### src/rtl/memory_pkg.sv
// Shared constants for the memory-game autoplayer.
// Holds FSM state codes, button one-hot indices and the default coordinate width.
package memory_pkg;

  localparam int CW_DEF = 4;

  localparam logic [2:0] ST_IDLE  = 3'd0;
  localparam logic [2:0] ST_WAIT  = 3'd1;
  localparam logic [2:0] ST_CMP   = 3'd2;
  localparam logic [2:0] ST_PULSE = 3'd3;
  localparam logic [2:0] ST_GAP   = 3'd4;

  localparam int NBTN  = 5;
  localparam int BTN_R = 0;
  localparam int BTN_L = 1;
  localparam int BTN_D = 2;
  localparam int BTN_U = 3;
  localparam int BTN_S = 4;

endpackage

### src/rtl/memory_btn_pulser.sv
// Button pulser: drives a one-cycle one-hot pulse, then GAP_CYC low cycles.
// Ports: clk_i, rst_ni (sync, active-low), kill_i, start_i, req_i -> btn_o, done_o.
module memory_btn_pulser
  import memory_pkg::*;
#(
  parameter int GAP_CYC = 1
) (
  input  logic            clk_i,
  input  logic            rst_ni,
  input  logic            kill_i,
  input  logic            start_i,
  input  logic [NBTN-1:0] req_i,
  output logic [NBTN-1:0] btn_o,
  output logic            done_o
);

  localparam int GW = $clog2(GAP_CYC + 1);

  logic [NBTN-1:0] btn_q;
  logic [GW-1:0]   cnt_q;
  logic            gap_q;

  // done marks the last low cycle after a pulse
  assign done_o = gap_q && (cnt_q == GW'(1));
  assign btn_o  = btn_q;

  always_ff @(posedge clk_i) begin
    if (!rst_ni || kill_i) begin
      btn_q <= '0;
      cnt_q <= '0;
      gap_q <= 1'b0;
    end else begin
      btn_q <= start_i ? req_i : '0;
      if (|btn_q) begin
        gap_q <= 1'b1;
        cnt_q <= GW'(GAP_CYC);
      end else if (gap_q) begin
        cnt_q <= cnt_q - 1'b1;
        if (done_o) gap_q <= 1'b0;
      end
    end
  end

endmodule

### src/rtl/memory_autoplayer.sv
// Autoplayer: steers the game cursor to each target cell and selects it.
// Ports: Clk, Reset, Enable, Qp, CurX/CurY, TgtX/TgtY, Tgt_valid/ready -> buttons, Busy, Err, Presses.
module memory_autoplayer
  import memory_pkg::*;
#(
  parameter int CW        = CW_DEF,
  parameter int GRID_W    = 4,
  parameter int GRID_H    = 4,
  parameter int GAP_CYC   = 1,
  parameter int MAX_STALL = 3
) (
  input  logic          Clk,
  input  logic          Reset,
  input  logic          Enable,
  input  logic          Qp,
  input  logic [CW-1:0] CurX,
  input  logic [CW-1:0] CurY,
  input  logic [CW-1:0] TgtX,
  input  logic [CW-1:0] TgtY,
  input  logic          Tgt_valid,
  output logic          Tgt_ready,
  output logic          Right,
  output logic          Left,
  output logic          Down,
  output logic          Up,
  output logic          Select,
  output logic          Busy,
  output logic          Err,
  output logic [7:0]    Presses
);

  localparam int SW = $clog2(MAX_STALL + 1);
  localparam logic [CW:0]   GW_L = (CW+1)'(GRID_W);
  localparam logic [CW:0]   GH_L = (CW+1)'(GRID_H);
  localparam logic [SW-1:0] MS_L = SW'(MAX_STALL);

  logic [2:0]      state_q, state_d;
  logic [CW-1:0]   tx_q, tx_d, ty_q, ty_d;
  logic [CW-1:0]   sx_q, sx_d, sy_q, sy_d;
  logic [SW-1:0]   stall_q, stall_d, stall_nx;
  logic            err_q, err_d, sel_q, sel_d;
  logic            rdy_q, busy_q;
  logic [7:0]      cnt_q, cnt_d;
  logic            go, start, done, moved, oor;
  logic [NBTN-1:0] req, btn;

  assign go    = Enable && Qp;
  assign oor   = ({1'b0, TgtX} >= GW_L) || ({1'b0, TgtY} >= GH_L);
  assign moved = (CurX != sx_q) || (CurY != sy_q);
  assign stall_nx = moved ? '0 : stall_q + 1'b1;
  assign cnt_d = (start && cnt_q != 8'hFF) ? cnt_q + 8'd1 : cnt_q;

  // X is resolved before Y
  always_comb begin
    req = '0;
    priority case (1'b1)
      CurX < tx_q: req[BTN_R] = 1'b1;
      CurX > tx_q: req[BTN_L] = 1'b1;
      CurY < ty_q: req[BTN_D] = 1'b1;
      CurY > ty_q: req[BTN_U] = 1'b1;
      default:     req[BTN_S] = 1'b1;
    endcase
  end

  // The last gap cycle doubles as the re-compare cycle
  always_comb begin
    state_d = state_q;
    tx_d    = tx_q;
    ty_d    = ty_q;
    sx_d    = sx_q;
    sy_d    = sy_q;
    stall_d = stall_q;
    err_d   = err_q;
    sel_d   = sel_q;
    start   = 1'b0;
    if (!go) begin
      state_d = ST_IDLE;
    end else begin
      unique case (1'b1)
        state_q == ST_IDLE: state_d = ST_WAIT;
        state_q == ST_WAIT: begin
          if (Tgt_valid) begin
            if (oor) begin
              err_d = 1'b1;
            end else begin
              tx_d    = TgtX;
              ty_d    = TgtY;
              err_d   = 1'b0;
              stall_d = '0;
              state_d = ST_CMP;
            end
          end
        end
        state_q == ST_CMP: begin
          start   = 1'b1;
          state_d = ST_PULSE;
        end
        state_q == ST_PULSE: state_d = ST_GAP;
        state_q == ST_GAP: begin
          if (done) begin
            if (sel_q) begin
              state_d = ST_WAIT;
            end else begin
              stall_d = stall_nx;
              if (stall_nx >= MS_L) begin
                err_d   = 1'b1;
                state_d = ST_WAIT;
              end else begin
                start   = 1'b1;
                state_d = ST_PULSE;
              end
            end
          end
        end
        default: state_d = ST_IDLE;
      endcase
    end
    if (start) begin
      sx_d  = CurX;
      sy_d  = CurY;
      sel_d = req[BTN_S];
    end
  end

  always_ff @(posedge Clk) begin
    if (!Reset) begin
      state_q <= ST_IDLE;
      tx_q    <= '0;
      ty_q    <= '0;
      sx_q    <= '0;
      sy_q    <= '0;
      stall_q <= '0;
      err_q   <= 1'b0;
      sel_q   <= 1'b0;
      rdy_q   <= 1'b0;
      busy_q  <= 1'b0;
      cnt_q   <= '0;
    end else begin
      state_q <= state_d;
      tx_q    <= tx_d;
      ty_q    <= ty_d;
      sx_q    <= sx_d;
      sy_q    <= sy_d;
      stall_q <= stall_d;
      err_q   <= err_d;
      sel_q   <= sel_d;
      rdy_q   <= (state_d == ST_WAIT);
      busy_q  <= (state_d == ST_CMP) || (state_d == ST_PULSE) ||
                 (state_d == ST_GAP);
      cnt_q   <= cnt_d;
    end
  end

  memory_btn_pulser #(
    .GAP_CYC (GAP_CYC)
  ) u_pulser (
    .clk_i   (Clk),
    .rst_ni  (Reset),
    .kill_i  (!go),
    .start_i (start),
    .req_i   (req),
    .btn_o   (btn),
    .done_o  (done)
  );

  assign Right     = btn[BTN_R];
  assign Left      = btn[BTN_L];
  assign Down      = btn[BTN_D];
  assign Up        = btn[BTN_U];
  assign Select    = btn[BTN_S];
  assign Tgt_ready = rdy_q;
  assign Busy      = busy_q;
  assign Err       = err_q;
  assign Presses   = cnt_q;

endmodule

### config.mk
export PLATFORM = asap7
export DESIGN_NAME = memory_autoplayer
export DESIGN_NICKNAME = d
export VERILOG_FILES = /design/src/rtl/memory_pkg.sv /design/src/rtl/memory_btn_pulser.sv /design/src/rtl/memory_autoplayer.sv
export SDC_FILE = /design/constraint.sdc
export NUM_CORES = 1
export LEC_CHECK = 0
export ABC_AREA = 1
export BUFFER_PORTS_ARGS = -buffer_cell BUFx2_ASAP7_75t_R
export CAP_MARGIN = 10
export CORE_ASPECT_RATIO = 0.7
export CORE_MARGIN = 1.5
export CORE_UTILIZATION = 47
export CORNER = BC
export DETAILED_ROUTE_END_ITERATION = 8
export GPL_TIMING_DRIVEN = 1
export HOLD_SLACK_MARGIN = 2.0
export PLACE_DENSITY = 0.69
export RECOVER_POWER = 50
export SYNTH_ARGS = -nofsm -noshare
export SYNTH_HDL_FRONTEND = slang
export SYNTH_SLANG_ARGS = --single-unit
### constraint.sdc
# times in ps, capacitances in fF
create_clock -name Clk -period 280 [get_ports Clk]
set_input_delay 56 -clock Clk [delete_from_list [all_inputs] [get_ports Clk]]
set_output_delay 56 -clock Clk [all_outputs]
set_load 2 [all_outputs]
==> flow_results.xml, run 1 <==
<?xml version="1.0" encoding="UTF-8"?>
<metrics>
  <group name="global_route">
    <metric name="grt_pass1_vias" unit="">2035</metric>
    <metric name="overflow" unit="">0</metric>
    <metric name="grt_pass1_wl" unit="um">947</metric>
    <metric name="grt.total_usage" unit="%">5.69</metric>
    <metric name="pin_count_of_the_biggest_net_entering_global_routing" unit="">22</metric>
  </group>
  <group name="cts">
    <metric name="path_clk_slew" unit="ps">30</metric>
    <metric name="clock_sink_count" unit="">40</metric>
    <metric name="clock_tree.root_cell" unit="">BUFx2</metric>
    <metric name="cts.repair_timing.setup_buffer_count" unit="">0</metric>
    <metric name="tritoncts" unit="">built</metric>
    <metric name="cts-hold-fix-buffers" unit="">0</metric>
    <metric name="cells_resized_by_post_cts_repair" unit="">0</metric>
    <metric name="clk-insertion-delay-late" unit="ps">40</metric>
    <metric name="cts_buffers" unit="">5</metric>
    <metric name="cts_buffer_depth" unit="">2</metric>
    <metric name="cts-htree-levels" unit="">2</metric>
  </group>
  <group name="logic_synthesis">
    <metric name="yosys_most_used_dff" unit="">DFFHQNx1</metric>
    <metric name="post-synth-top-count-cell" unit="">INVx1</metric>
    <metric name="syn-num-nets" unit="">276</metric>
    <metric name="netlist_area" unit="sq um">32.6</metric>
    <metric name="synthCells" unit="">255</metric>
    <metric name="post_synth_num_cell_types" unit="">28</metric>
    <metric name="yosysTopAreaCellShare" unit="%">35.7</metric>
    <metric name="synth_top_cells_by_area" unit="">DFFHQNx1, NAND2x1, XOR2x2</metric>
    <metric name="postSynth.asyncResetShare" unit="%">0</metric>
    <metric name="synth_top_cells_by_count" unit="">INVx1, DFFHQNx1, NAND2x1, NOR2x1, AND3x1</metric>
    <metric name="yosysTopAreaCell" unit="">DFFHQNx1</metric>
    <metric name="syn_avg_cell_area" unit="sq um">0.128</metric>
    <metric name="synth.ff_latch_count" unit="">40</metric>
    <metric name="yosysSeqAreaShare" unit="%">35.7</metric>
    <metric name="ys.warnings.count" unit="">1</metric>
  </group>
  <group name="drt">
    <metric name="initialDrtViolationCount" unit="">55</metric>
    <metric name="routed_wire_length_per_instance" unit="um">1.66</metric>
    <metric name="drc_errors" unit="">0</metric>
    <metric name="firstDrtPassIters" unit="">3</metric>
    <metric name="route.antenna.remaining_nets" unit="">0</metric>
    <metric name="via_count" unit="">2161</metric>
    <metric name="route.detailed.vias_per_inst" unit="">6.25</metric>
    <metric name="drt-total-wl" unit="um">575</metric>
  </group>
  <group name="final_layout">
    <metric name="final_cell_count_no_fill" unit="">346</metric>
    <metric name="drive_above_1_share" unit="%">31.1</metric>
    <metric name="antenna_cells_inserted" unit="">0</metric>
    <metric name="syn_to_final_growth" unit="%">13.8</metric>
    <metric name="nNetsFinal" unit="">316</metric>
  </group>
  <group name="floorplan">
    <metric name="initial_utilization" unit="%">48.7</metric>
    <metric name="die-height" unit="um">9.97</metric>
    <metric name="std_cell_rows" unit="">25</metric>
    <metric name="io-pin-count" unit="">37</metric>
    <metric name="core" unit="sq um">67.1</metric>
    <metric name="floorplan.die_area" unit="sq um">129</metric>
    <metric name="die_width" unit="um">13.0</metric>
  </group>
  <group name="critical_path">
    <metric name="worst_path_dominant_cell_family" unit="">simple AND/OR/NAND/NOR gates</metric>
    <metric name="worst-endpoint-required" unit="ps">314</metric>
    <metric name="rr_worst_depth" unit="">9</metric>
    <metric name="worst_path_cell_chain" unit="">NOR2x1 -&gt; AND2x2 -&gt; NAND2x1 -&gt; NOR2x1 -&gt; AND3x1 -&gt; NAND2x2 -&gt; NAND3x2 -&gt; AND2x2 -&gt; NOR2x1</metric>
    <metric name="critical_path_peak_fanout" unit="">9</metric>
    <metric name="criticalPathCategory" unit="">reg2reg</metric>
    <metric name="critical_path_cell_count" unit="">9</metric>
    <metric name="cp.buffers_inverters" unit="">0</metric>
    <metric name="cp.arrival" unit="ps">262</metric>
    <metric name="endpoint_kind" unit="">flip-flop</metric>
    <metric name="cp_slowest_cell" unit="">DFFHQNx1</metric>
    <metric name="worst_path_largest_cell_delay" unit="ps">55</metric>
    <metric name="startpoint_type" unit="">flip-flop</metric>
    <metric name="critPathMostFrequentCell" unit="">NOR2x1</metric>
  </group>
  <group name="timing">
    <metric name="finalCritPeriodShare" unit="%">81.4</metric>
    <metric name="rsz0062_at_grt" unit="">no</metric>
    <metric name="worst_slew_pin_slew" unit="ps">73.4</metric>
    <metric name="period_needed" unit="ps">228</metric>
    <metric name="timing.fmax" unit="MHz">4390</metric>
    <metric name="report.final.hold_viol_count" unit="">0</metric>
    <metric name="worst_slew_margin_rel" unit="%">77.1</metric>
    <metric name="skew" unit="ps">3.77</metric>
    <metric name="setup-violations-final" unit="">0</metric>
    <metric name="tns" unit="ps">0</metric>
    <metric name="final_max_slew_viol_count" unit="">0</metric>
    <metric name="postLayoutSetupSlackWorst" unit="ps">52.0</metric>
  </group>
  <group name="outcome">
    <metric name="outcome" unit="">completed</metric>
  </group>
  <group name="placement">
    <metric name="preCtsSetupSlack" unit="ps">24.8</metric>
    <metric name="dp_cells" unit="">338</metric>
    <metric name="gp_congestion" unit="">0.546</metric>
    <metric name="port-buffer-count" unit="">36</metric>
    <metric name="hpwl" unit="um">459</metric>
  </group>
  <group name="pwr">
    <metric name="power.density_cell_area" unit="nW/um^2">10400</metric>
    <metric name="p_leak" unit="nW">23.1</metric>
    <metric name="irDropWorstVdd" unit="uV">3140</metric>
  </group>
  <group name="hold_path">
    <metric name="min-delay-path-class" unit="">in2reg</metric>
    <metric name="hold-path-cell-count" unit="">3</metric>
  </group>
  <group name="job">
    <metric name="timing.max_cap.violations" unit="">0</metric>
  </group>
</metrics>
layer usage:
metal	GRT usage [%]	vias up	routed length [um]
M7	0	-	0
M6	0	0	0
M5	1.99	0	33
M4	2.17	29	48
M3	10.1	110	246
M2	13.5	1121	246
M1	-	901	-
tightest hold or removal path: cells and delay by family:
family                 cells  cell delay (ps)
buffers and inverters      2               23
AO/OA/AOI/OAI              1                7
sequential cells by signal (all words and copies together), names as in the netlist, 2 cells and up:
register / flops
Presses: 8
stall_q: 2
state_q: 3
sx_q: 4
sy_q: 4
tx_q: 4
ty_q: 4
u_pulser.btn_o: 5
logic make-up (layout without fill, tap and decap cells):
| group | after synthesis | in the layout | synth area share (%) |
|---|---|---|---|
| and+or+nand+nor | 97 | 97 | 29.5 |
| buffers and inverters | 50 | 91 | 7.46 |
| AOI/OAI and AO/OA | 46 | 46 | 16.4 |
| DFF | 40 | 40 | 35.7 |
| xor gates and xnor gates | 22 | 22 | 10.8 |
layout by cell type (no fill, tap or decap), drive strengths merged:
cell and instances:
AND2 11, AND3 15, AND4 2, AO21 10, AO22 1, AO32 1
AOI21 6, BUF 44, DFFHQN 40, INV 47, NAND2 32, NAND3 6
NOR2 20, NOR3 4, OA21 5, OA211 5, OAI21 6, OAI22 12
OR3 2, OR4 4, OR5 1, XNOR2 8, XOR2 14
power breakdown:
part,switching (mW),total (mW),internal (mW)
clock network,0.0743,0.129,0.0550
logic,0.0232,0.0431,0.0199
registers,0.000704,0.216,0.215
total,0.0982,0.388,0.290
through the flow:
step	power (mW)	utilization (%)	area [sq um]	hold WS (ps)
finish	0.388	55.3	37.1	32.9
global route	0.397	55.3	37.1	31.5
floorplan	0.255	-	32.6	32.3
CTS	0.389	55.4	37.1	32.3
detailed placement	0.267	54.3	36.4	34.5
global placement	0.267	54.3	36.4	34.6
cell type report:
type                       instances  area [sq um]
multi-input combinational        165          18.5
clock inverter                     1        0.0729
sequential                        40          11.7
clock buffer                       7         0.671
tap                               50          1.46
timing repair buffer              37          2.71
fill                             371          29.9
inverter                          46          2.01
path summary, 6_finish.rpt:
check	from	to	slack (ps)
max reg2reg	Presses[0]$_SDFFE_PN0P_	Presses[1]$_SDFFE_PN0P_	52
min reg2reg	sel_q$_SDFFE_PN0P_	sel_q$_SDFFE_PN0P_	35
min	CurX[2]	sx_q[2]$_SDFFE_PN0P_	33
max	Presses[0]$_SDFFE_PN0P_	Presses[1]$_SDFFE_PN0P_	52
Note: power is estimated with default switching activity, not from simulation.
==> run 2: changes to the inputs <==
--- a/config.mk
+++ b/config.mk
@@ -5,7 +5,7 @@
 export SDC_FILE = /design/constraint.sdc
 export NUM_CORES = 1
 export LEC_CHECK = 0
-export ABC_AREA = 1
+export ABC_AREA = 0
 export BUFFER_PORTS_ARGS = -buffer_cell BUFx2_ASAP7_75t_R
 export CAP_MARGIN = 10
 export CORE_ASPECT_RATIO = 0.7
@@ -15,7 +15,7 @@
 export DETAILED_ROUTE_END_ITERATION = 8
 export GPL_TIMING_DRIVEN = 1
 export HOLD_SLACK_MARGIN = 2.0
-export PLACE_DENSITY = 0.69
+export PLACE_DENSITY = 0.7
 export RECOVER_POWER = 50
 export SYNTH_ARGS = -nofsm -noshare
 export SYNTH_HDL_FRONTEND = slang
==> constraint.sdc (replaced) <==
# times in ps, capacitances in fF
create_clock -name Clk -period 220 [get_ports Clk]
set_input_delay 44 -clock Clk [delete_from_list [all_inputs] [get_ports Clk]]
set_output_delay 44 -clock Clk [all_outputs]
set_load 2 [all_outputs]
==> run 2 against run 1 <==
  * Sequential share of layout area is 2.1 points higher
  * Die area is 8.1% lower
  * Global-route usage hardly changed
  * Critical path depth is 2 lower
  * Setup slack worse by 45 ps
  * Combinational power is 15% lower
  * Via count is 4.3% lower
  * Design area is 6.1% lower
  * Clock-buffer cell count is 1 higher
  * Cell count is 8.4% lower
  * Total power is 30% higher
  * Utilization is 4.7 points higher
  * Critical endpoint is now Presses[2]$_SDFFE_PN0P_
==> flow_results.xml, run 2 <==
<?xml version="1.0" encoding="UTF-8"?>
<metrics>
  <group name="final_layout">
    <metric name="antenna_cells_inserted" unit="">0</metric>
    <metric name="multiInputGateArea" unit="sq um">15.2</metric>
    <metric name="syn_to_final_growth" unit="%">19.9</metric>
    <metric name="layout_common_cells" unit="">BUFx2, DFFHQNx1, INVx1, NOR2x1</metric>
    <metric name="largest_reg_flops" unit="">8</metric>
    <metric name="nFillCells" unit="">323</metric>
    <metric name="drive_above_1_share" unit="%">46.9</metric>
    <metric name="sequential_cell_area" unit="sq um">11.7</metric>
    <metric name="postLayoutCellArea" unit="sq um">34.8</metric>
    <metric name="layout.cells.most_common" unit="">BUFx2</metric>
    <metric name="final_cell_count_no_fill" unit="">317</metric>
    <metric name="finish.utilization" unit="%">60.1</metric>
    <metric name="nNetsFinal" unit="">291</metric>
  </group>
  <group name="placement">
    <metric name="placed_area" unit="sq um">34.0</metric>
    <metric name="hpwl" unit="um">421</metric>
    <metric name="preCtsSetupSlack" unit="ps">-1.58</metric>
    <metric name="dp_cells" unit="">309</metric>
    <metric name="port-buffer-count" unit="">36</metric>
    <metric name="gp_congestion" unit="">0.521</metric>
  </group>
  <group name="logic_synthesis">
    <metric name="post-synth-top-count-cell" unit="">DFFHQNx1</metric>
    <metric name="yosysTopAreaCellShare" unit="%">40.1</metric>
    <metric name="synth_top_cells_by_area" unit="">DFFHQNx1, INVx1, XOR2x2</metric>
    <metric name="syn_avg_cell_area" unit="sq um">0.134</metric>
    <metric name="synth_top_cells_by_count" unit="">DFFHQNx1, INVx1, NOR2x1, AND3x1, NAND2x1</metric>
    <metric name="synth.ff_latch_count" unit="">40</metric>
    <metric name="fraction_of_synthesized_cell_area_in_xor_and_xnor_cells" unit="%">8.88</metric>
    <metric name="synth_compound_area_share" unit="%">16.7</metric>
    <metric name="synthCells" unit="">217</metric>
    <metric name="syn-num-nets" unit="">238</metric>
    <metric name="synth_comb_area_leader" unit="">simple AND/OR/NAND/NOR gates</metric>
    <metric name="netlist_area" unit="sq um">29.1</metric>
    <metric name="postSynth.asyncResetShare" unit="%">0</metric>
    <metric name="ys.warnings.count" unit="">1</metric>
    <metric name="synth-adder-area-share" unit="%">2.71</metric>
    <metric name="post_synth_num_cell_types" unit="">35</metric>
    <metric name="yosysTopAreaCell" unit="">DFFHQNx1</metric>
    <metric name="synth_simple_gate_area_share" unit="%">24.0</metric>
    <metric name="yosysSeqAreaShare" unit="%">40.1</metric>
    <metric name="yosys_most_used_dff" unit="">DFFHQNx1</metric>
  </group>
  <group name="cts">
    <metric name="cts_buffer_depth" unit="">2</metric>
    <metric name="cts-htree-levels" unit="">2</metric>
    <metric name="cts-hold-fix-buffers" unit="">0</metric>
    <metric name="path_clk_slew" unit="ps">27</metric>
    <metric name="cells_resized_by_post_cts_repair" unit="">0</metric>
    <metric name="tritoncts" unit="">built</metric>
    <metric name="cts_buffers" unit="">5</metric>
    <metric name="cts.repair_timing.setup_buffer_count" unit="">0</metric>
    <metric name="clock_tree.root_cell" unit="">BUFx2</metric>
    <metric name="clk-insertion-delay-late" unit="ps">39</metric>
    <metric name="clock_sink_count" unit="">40</metric>
  </group>
  <group name="hold_path">
    <metric name="hold-path-cell-count" unit="">2</metric>
    <metric name="hold_path_startpoint" unit="">CurY[0]</metric>
    <metric name="min-delay-path-class" unit="">in2reg</metric>
    <metric name="capture_endpoint_of_the_worst_hold_path" unit="">sy_q[0]$_SDFFE_PN0P_</metric>
  </group>
  <group name="drt">
    <metric name="routed_wire_length_per_instance" unit="um">1.69</metric>
    <metric name="m4_length" unit="um">48</metric>
    <metric name="route.layer.m2.wl" unit="um">235</metric>
    <metric name="m3_wirelength" unit="um">224</metric>
    <metric name="drc_errors" unit="">0</metric>
    <metric name="routed.top_layer" unit="">M6</metric>
    <metric name="firstDrtPassIters" unit="">4</metric>
    <metric name="initialDrtViolationCount" unit="">60</metric>
    <metric name="route.detailed.vias_per_inst" unit="">6.53</metric>
    <metric name="via_count" unit="">2069</metric>
    <metric name="route.antenna.remaining_nets" unit="">0</metric>
    <metric name="drt-total-wl" unit="um">535</metric>
  </group>
  <group name="critical_path">
    <metric name="cp.arrival" unit="ps">244</metric>
    <metric name="endpoint_kind" unit="">flip-flop</metric>
    <metric name="worst-endpoint-required" unit="ps">251</metric>
    <metric name="regToRegStartpoint" unit="">u_pulser.cnt_q$_SDFFE_PP0P_</metric>
    <metric name="r2r_setup_slack" unit="ps">7</metric>
    <metric name="critical_path_peak_fanout" unit="">9</metric>
    <metric name="rr_worst_depth" unit="">7</metric>
    <metric name="startpoint_type" unit="">flip-flop</metric>
    <metric name="reg2reg_to" unit="">Presses[2]$_SDFFE_PN0P_</metric>
    <metric name="criticalPathCategory" unit="">reg2reg</metric>
  </group>
  <group name="timing">
    <metric name="tns" unit="ps">0</metric>
    <metric name="postLayoutSetupSlackWorst" unit="ps">7.22</metric>
    <metric name="rsz0062_at_grt" unit="">no</metric>
    <metric name="worst_slew_margin_rel" unit="%">85.1</metric>
    <metric name="skew" unit="ps">3.36</metric>
    <metric name="final_max_slew_viol_count" unit="">0</metric>
    <metric name="finalCritPeriodShare" unit="%">96.7</metric>
    <metric name="setup-violations-final" unit="">0</metric>
    <metric name="report.final.hold_viol_count" unit="">0</metric>
    <metric name="fin_hold_ws" unit="ps">21.8</metric>
    <metric name="timing.fmax" unit="MHz">4700</metric>
    <metric name="period_needed" unit="ps">213</metric>
    <metric name="worst_slew_pin_slew" unit="ps">47.5</metric>
  </group>
  <group name="pwr">
    <metric name="irDropWorstVdd" unit="uV">5740</metric>
    <metric name="p_int" unit="mW">0.396</metric>
    <metric name="p_leak" unit="nW">23.1</metric>
    <metric name="power.density_cell_area" unit="nW/um^2">14500</metric>
    <metric name="power_frac_comb" unit="%">7.3</metric>
    <metric name="fin_total_pwr" unit="mW">0.504</metric>
    <metric name="switching_share" unit="%">21.4</metric>
    <metric name="switchingPower" unit="mW">0.108</metric>
    <metric name="p_seq_share" unit="%">54.2</metric>
    <metric name="power_frac_clock" unit="%">38.5</metric>
  </group>
  <group name="floorplan">
    <metric name="die_width" unit="um">12.4</metric>
    <metric name="std_cell_rows" unit="">23</metric>
    <metric name="core" unit="sq um">58.0</metric>
    <metric name="initial_utilization" unit="%">50.1</metric>
    <metric name="io-pin-count" unit="">37</metric>
    <metric name="die-height" unit="um">9.58</metric>
    <metric name="floorplan.die_area" unit="sq um">119</metric>
  </group>
  <group name="global_route">
    <metric name="overflow" unit="">0</metric>
    <metric name="pin_count_of_the_biggest_net_entering_global_routing" unit="">28</metric>
    <metric name="grt_pass1_wl" unit="um">869</metric>
    <metric name="grt.total_usage" unit="%">5.70</metric>
    <metric name="grt_pass1_vias" unit="">1872</metric>
  </group>
  <group name="job">
    <metric name="timing.max_cap.violations" unit="">0</metric>
  </group>
  <group name="outcome">
    <metric name="outcome" unit="">completed</metric>
  </group>
</metrics>
## run 2: kinds of logic after synthesis
group | Yosys count
and+or+nand+nor | 72
buffers and inverters | 44
DFF | 40
AOI/OAI and AO/OA | 39
xor gates and xnor gates | 16
adders and majority gates | 6
## run 2: power groups by stage
stage,clock network [mW],registers (mW),logic [mW]
after floorplan,0,0.284,0.0188
after global placement,0,0.284,0.0367
after detailed placement,0,0.284,0.0367
after CTS,0.196,0.273,0.0368
after global routing,0.206,0.273,0.0382
final,0.194,0.273,0.0367
## run 2: final cells by class
type | count | area share (%)
tap | 46 | 3.85
sequential | 40 | 33.5
multi-input combinational | 133 | 43.6
inverter | 38 | 4.85
timing repair buffer | 52 | 11.5
clock buffer | 8 | 2.72
## run 2: routing by layer
layer  track usage [%]  vias to the layer above
M1                   -                      854
M2                13.9                     1092
M3                9.47                       93
M4                2.74                       27
M5                2.01                        3
M6                   0                        0
M7                   0                        -
## run 2: critical path, stage by stage (launching register included)
cell	delay (ps)
DFFHQNx1	49
NOR2x2	14
AND5x2	32
OA31x2	25
OAI21x1	20
BUFx6f	22
OR4x2	32
NAND2x1	8
## run 2: how the worst max path moves through the flow
| stage | startpoint | to | slack [ps] | cells past startpoint |
|---|---|---|---|---|
| final | u_pulser.cnt_q$_SDFFE_PP0P_ | Presses[2]$_SDFFE_PN0P_ | 7 | 7 |
| after global routing | u_pulser.cnt_q$_SDFFE_PP0P_ | Presses[2]$_SDFFE_PN0P_ | 0.07 | 7 |
| after CTS | u_pulser.cnt_q$_SDFFE_PP0P_ | Presses[2]$_SDFFE_PN0P_ | 7 | 7 |
| after detailed placement | CurY[0] | sel_q$_SDFFE_PN0P_ | -2 | 7 |
| after global placement | CurY[0] | sel_q$_SDFFE_PN0P_ | 0.2 | 7 |
| after floorplan | state_q[2]$_SDFF_PN0_ | Presses[6]$_SDFFE_PN0P_ | 13 | 6 |
==> run 3: changes to the inputs <==
--- a/config.mk
+++ b/config.mk
@@ -17,6 +17,8 @@
 export HOLD_SLACK_MARGIN = 2.0
 export PLACE_DENSITY = 0.7
 export RECOVER_POWER = 50
+export REMOVE_ABC_BUFFERS = 1
+export SLEW_MARGIN = 30
 export SYNTH_ARGS = -nofsm -noshare
 export SYNTH_HDL_FRONTEND = slang
 export SYNTH_SLANG_ARGS = --single-unit
==> run 3 against run 2 <==
  * Worst hold slack worse by 0.38 ps
  * Maximum frequency decreased by 0.24%
  * Non-clock buffer count down 3
  * Combinational power is essentially flat
  * Die area stayed put
  * Sequential cell count did not move
  * Sequential share of layout area is 0.24 points higher
  * Sequential power is essentially flat
  * Cell count fell by 0.95%
  * Critical endpoint unchanged
  * Highest routed layer is now M5
  * Total power is 0.69% higher
  * Setup slack got worse by 0.50 ps
==> flow_results.xml, run 3 (synthesis results as in run 2) <==
<?xml version="1.0" encoding="UTF-8"?>
<metrics>
  <group name="outcome">
    <metric name="outcome" unit="">completed</metric>
  </group>
  <group name="critical_path">
    <metric name="worst_path_cell_chain" unit="">NOR2x2 -&gt; AND5x2 -&gt; OA31x2 -&gt; OAI21x1 -&gt; BUFx6f -&gt; OR4x2 -&gt; NAND2x1</metric>
    <metric name="endpoint_kind" unit="">flip-flop</metric>
    <metric name="beginning_of_the_critical_path" unit="">u_pulser.gap_q$_SDFF_PP0_</metric>
    <metric name="r2r_setup_slack" unit="ps">7</metric>
    <metric name="cp_slowest_cell" unit="">DFFHQNx1</metric>
    <metric name="reg2reg_to" unit="">Presses[2]$_SDFFE_PN0P_</metric>
    <metric name="worst-endpoint-required" unit="ps">252</metric>
    <metric name="regToRegStartpoint" unit="">u_pulser.gap_q$_SDFF_PP0_</metric>
    <metric name="startpoint_type" unit="">flip-flop</metric>
    <metric name="cp.arrival" unit="ps">245</metric>
    <metric name="critical_path_peak_fanout" unit="">13</metric>
    <metric name="criticalPathCategory" unit="">reg2reg</metric>
    <metric name="rr_worst_depth" unit="">7</metric>
    <metric name="worst_path_largest_cell_delay" unit="ps">52</metric>
  </group>
  <group name="hold_path">
    <metric name="min-delay-path-class" unit="">in2reg</metric>
    <metric name="hold-path-cell-count" unit="">2</metric>
    <metric name="hold_path_startpoint" unit="">TgtY[1]</metric>
    <metric name="capture_endpoint_of_the_worst_hold_path" unit="">ty_q[1]$_SDFFE_PN0P_</metric>
  </group>
  <group name="floorplan">
    <metric name="std_cell_rows" unit="">23</metric>
    <metric name="io-pin-count" unit="">37</metric>
    <metric name="die-height" unit="um">9.58</metric>
    <metric name="initial_utilization" unit="%">50.1</metric>
    <metric name="floorplan.die_area" unit="sq um">119</metric>
    <metric name="die_width" unit="um">12.4</metric>
    <metric name="core" unit="sq um">58.0</metric>
  </group>
  <group name="pwr">
    <metric name="p_leak" unit="nW">22.8</metric>
    <metric name="irDropWorstVdd" unit="uV">5140</metric>
    <metric name="power.density_cell_area" unit="nW/um^2">14700</metric>
    <metric name="fin_total_pwr" unit="mW">0.507</metric>
  </group>
  <group name="cts">
    <metric name="path_clk_slew" unit="ps">28</metric>
    <metric name="cts.repair_timing.setup_buffer_count" unit="">0</metric>
    <metric name="clock_tree.root_cell" unit="">BUFx2</metric>
    <metric name="cts-htree-levels" unit="">2</metric>
    <metric name="cts_buffer_depth" unit="">2</metric>
    <metric name="cts_buffers" unit="">5</metric>
    <metric name="cts-hold-fix-buffers" unit="">0</metric>
    <metric name="tritoncts" unit="">built</metric>
    <metric name="clock_sink_count" unit="">40</metric>
    <metric name="clk-insertion-delay-late" unit="ps">40</metric>
    <metric name="cells_resized_by_post_cts_repair" unit="">0</metric>
  </group>
  <group name="timing">
    <metric name="tns" unit="ps">0</metric>
    <metric name="period_needed" unit="ps">213</metric>
    <metric name="setup-violations-final" unit="">0</metric>
    <metric name="report.final.hold_viol_count" unit="">0</metric>
    <metric name="final_max_slew_viol_count" unit="">0</metric>
    <metric name="timing.fmax" unit="MHz">4690</metric>
    <metric name="worst_slew_margin_rel" unit="%">80.2</metric>
    <metric name="skew" unit="ps">3.12</metric>
    <metric name="finalCritPeriodShare" unit="%">96.9</metric>
    <metric name="worst_slew_pin_slew" unit="ps">63.3</metric>
    <metric name="rsz0062_at_grt" unit="">no</metric>
  </group>
  <group name="global_route">
    <metric name="overflow" unit="">0</metric>
    <metric name="grt.total_usage" unit="%">5.75</metric>
    <metric name="pin_count_of_the_biggest_net_entering_global_routing" unit="">26</metric>
    <metric name="grt_pass1_wl" unit="um">860</metric>
    <metric name="grt_pass1_vias" unit="">1852</metric>
  </group>
  <group name="drt">
    <metric name="drt-total-wl" unit="um">546</metric>
    <metric name="routed_wire_length_per_instance" unit="um">1.74</metric>
    <metric name="via_count" unit="">2099</metric>
    <metric name="drc_errors" unit="">0</metric>
    <metric name="initialDrtViolationCount" unit="">48</metric>
    <metric name="route.antenna.remaining_nets" unit="">0</metric>
    <metric name="firstDrtPassIters" unit="">4</metric>
    <metric name="route.detailed.vias_per_inst" unit="">6.68</metric>
  </group>
  <group name="final_layout">
    <metric name="syn_to_final_growth" unit="%">19.1</metric>
    <metric name="nNetsFinal" unit="">288</metric>
    <metric name="antenna_cells_inserted" unit="">0</metric>
    <metric name="largest_reg_flops" unit="">8</metric>
    <metric name="layout.cells.most_common" unit="">BUFx2</metric>
    <metric name="layout_common_cells" unit="">BUFx2, DFFHQNx1, INVx1, NOR2x1, AND3x1</metric>
    <metric name="nFillCells" unit="">312</metric>
    <metric name="drive_above_1_share" unit="%">46.3</metric>
  </group>
  <group name="job">
    <metric name="timing.max_cap.violations" unit="">0</metric>
  </group>
  <group name="placement">
    <metric name="gp_congestion" unit="">0.544</metric>
    <metric name="port-buffer-count" unit="">36</metric>
    <metric name="hpwl" unit="um">422</metric>
  </group>
</metrics>
## run 3: layout make-up
class,count,area (sq um),area share [%]
repair buffers,49,3.78,10.9
multi-input cells,133,15.2,43.9
well taps,46,1.34,3.88
inverters,38,1.69,4.89
clock buffers,8,0.948,2.74
flip-flops and latches,40,11.7,33.7
## run 3: power by group
part	total (mW)	switching (mW)	internal (mW)
combinational	0.0368	0.0166	0.0202
clock	0.197	0.0940	0.103
sequential	0.273	0.000348	0.273
## run 3: routing by layer
| layer | vias up | wire length [um] | GRT usage (%) |
|---|---|---|---|
| M1 | 847 | - | - |
| M2 | 1099 | 250 | 14.3 |
| M3 | 132 | 209 | 9.49 |
| M4 | 21 | 65 | 2.64 |
| M5 | 0 | 20 | 1.97 |
| M6 | 0 | 0 | 0 |
| M7 | - | 0 | 0 |
## run 3: how the worst max path moves through the flow
stage / endpoint / cells after the start
2_1_floorplan: Presses[6]$_SDFFE_PN0P_ / 6
3_3_place_gp: sel_q$_SDFFE_PN0P_ / 7
3_5_place_dp: sel_q$_SDFFE_PN0P_ / 7
4_1_cts: Presses[2]$_SDFFE_PN0P_ / 7
5_1_grt: Presses[2]$_SDFFE_PN0P_ / 7
6_report: Presses[2]$_SDFFE_PN0P_ / 7
## run 3: worst max-delay path: cells and delay by family (launching register included)
kind / cells / cell delay (ps)
flip-flops: 1 / 52
buffers and inverters: 1 / 22
AND/OR/NAND/NOR: 4 / 87
AO/OA/AOI/OAI: 2 / 43
## run 3: stage by stage
| stage | hold WS (ps) | worst slack, ps | instances | utilization, % | instance area, sq um |
|---|---|---|---|---|---|
| floorplan | 39.4 | 1.81 | 211 | - | 28.5 |
| global placement | 41.2 | 2.49 | 306 | 58.1 | 33.7 |
| detailed placement | 41.3 | 1.14 | 306 | 58.1 | 33.7 |
| CTS | 21.0 | 7.63 | 314 | 59.7 | 34.6 |
| global route | 18.6 | 1.03 | 314 | 59.6 | 34.6 |
| finish | 21.4 | 6.72 | 314 | 59.6 | 34.6 |
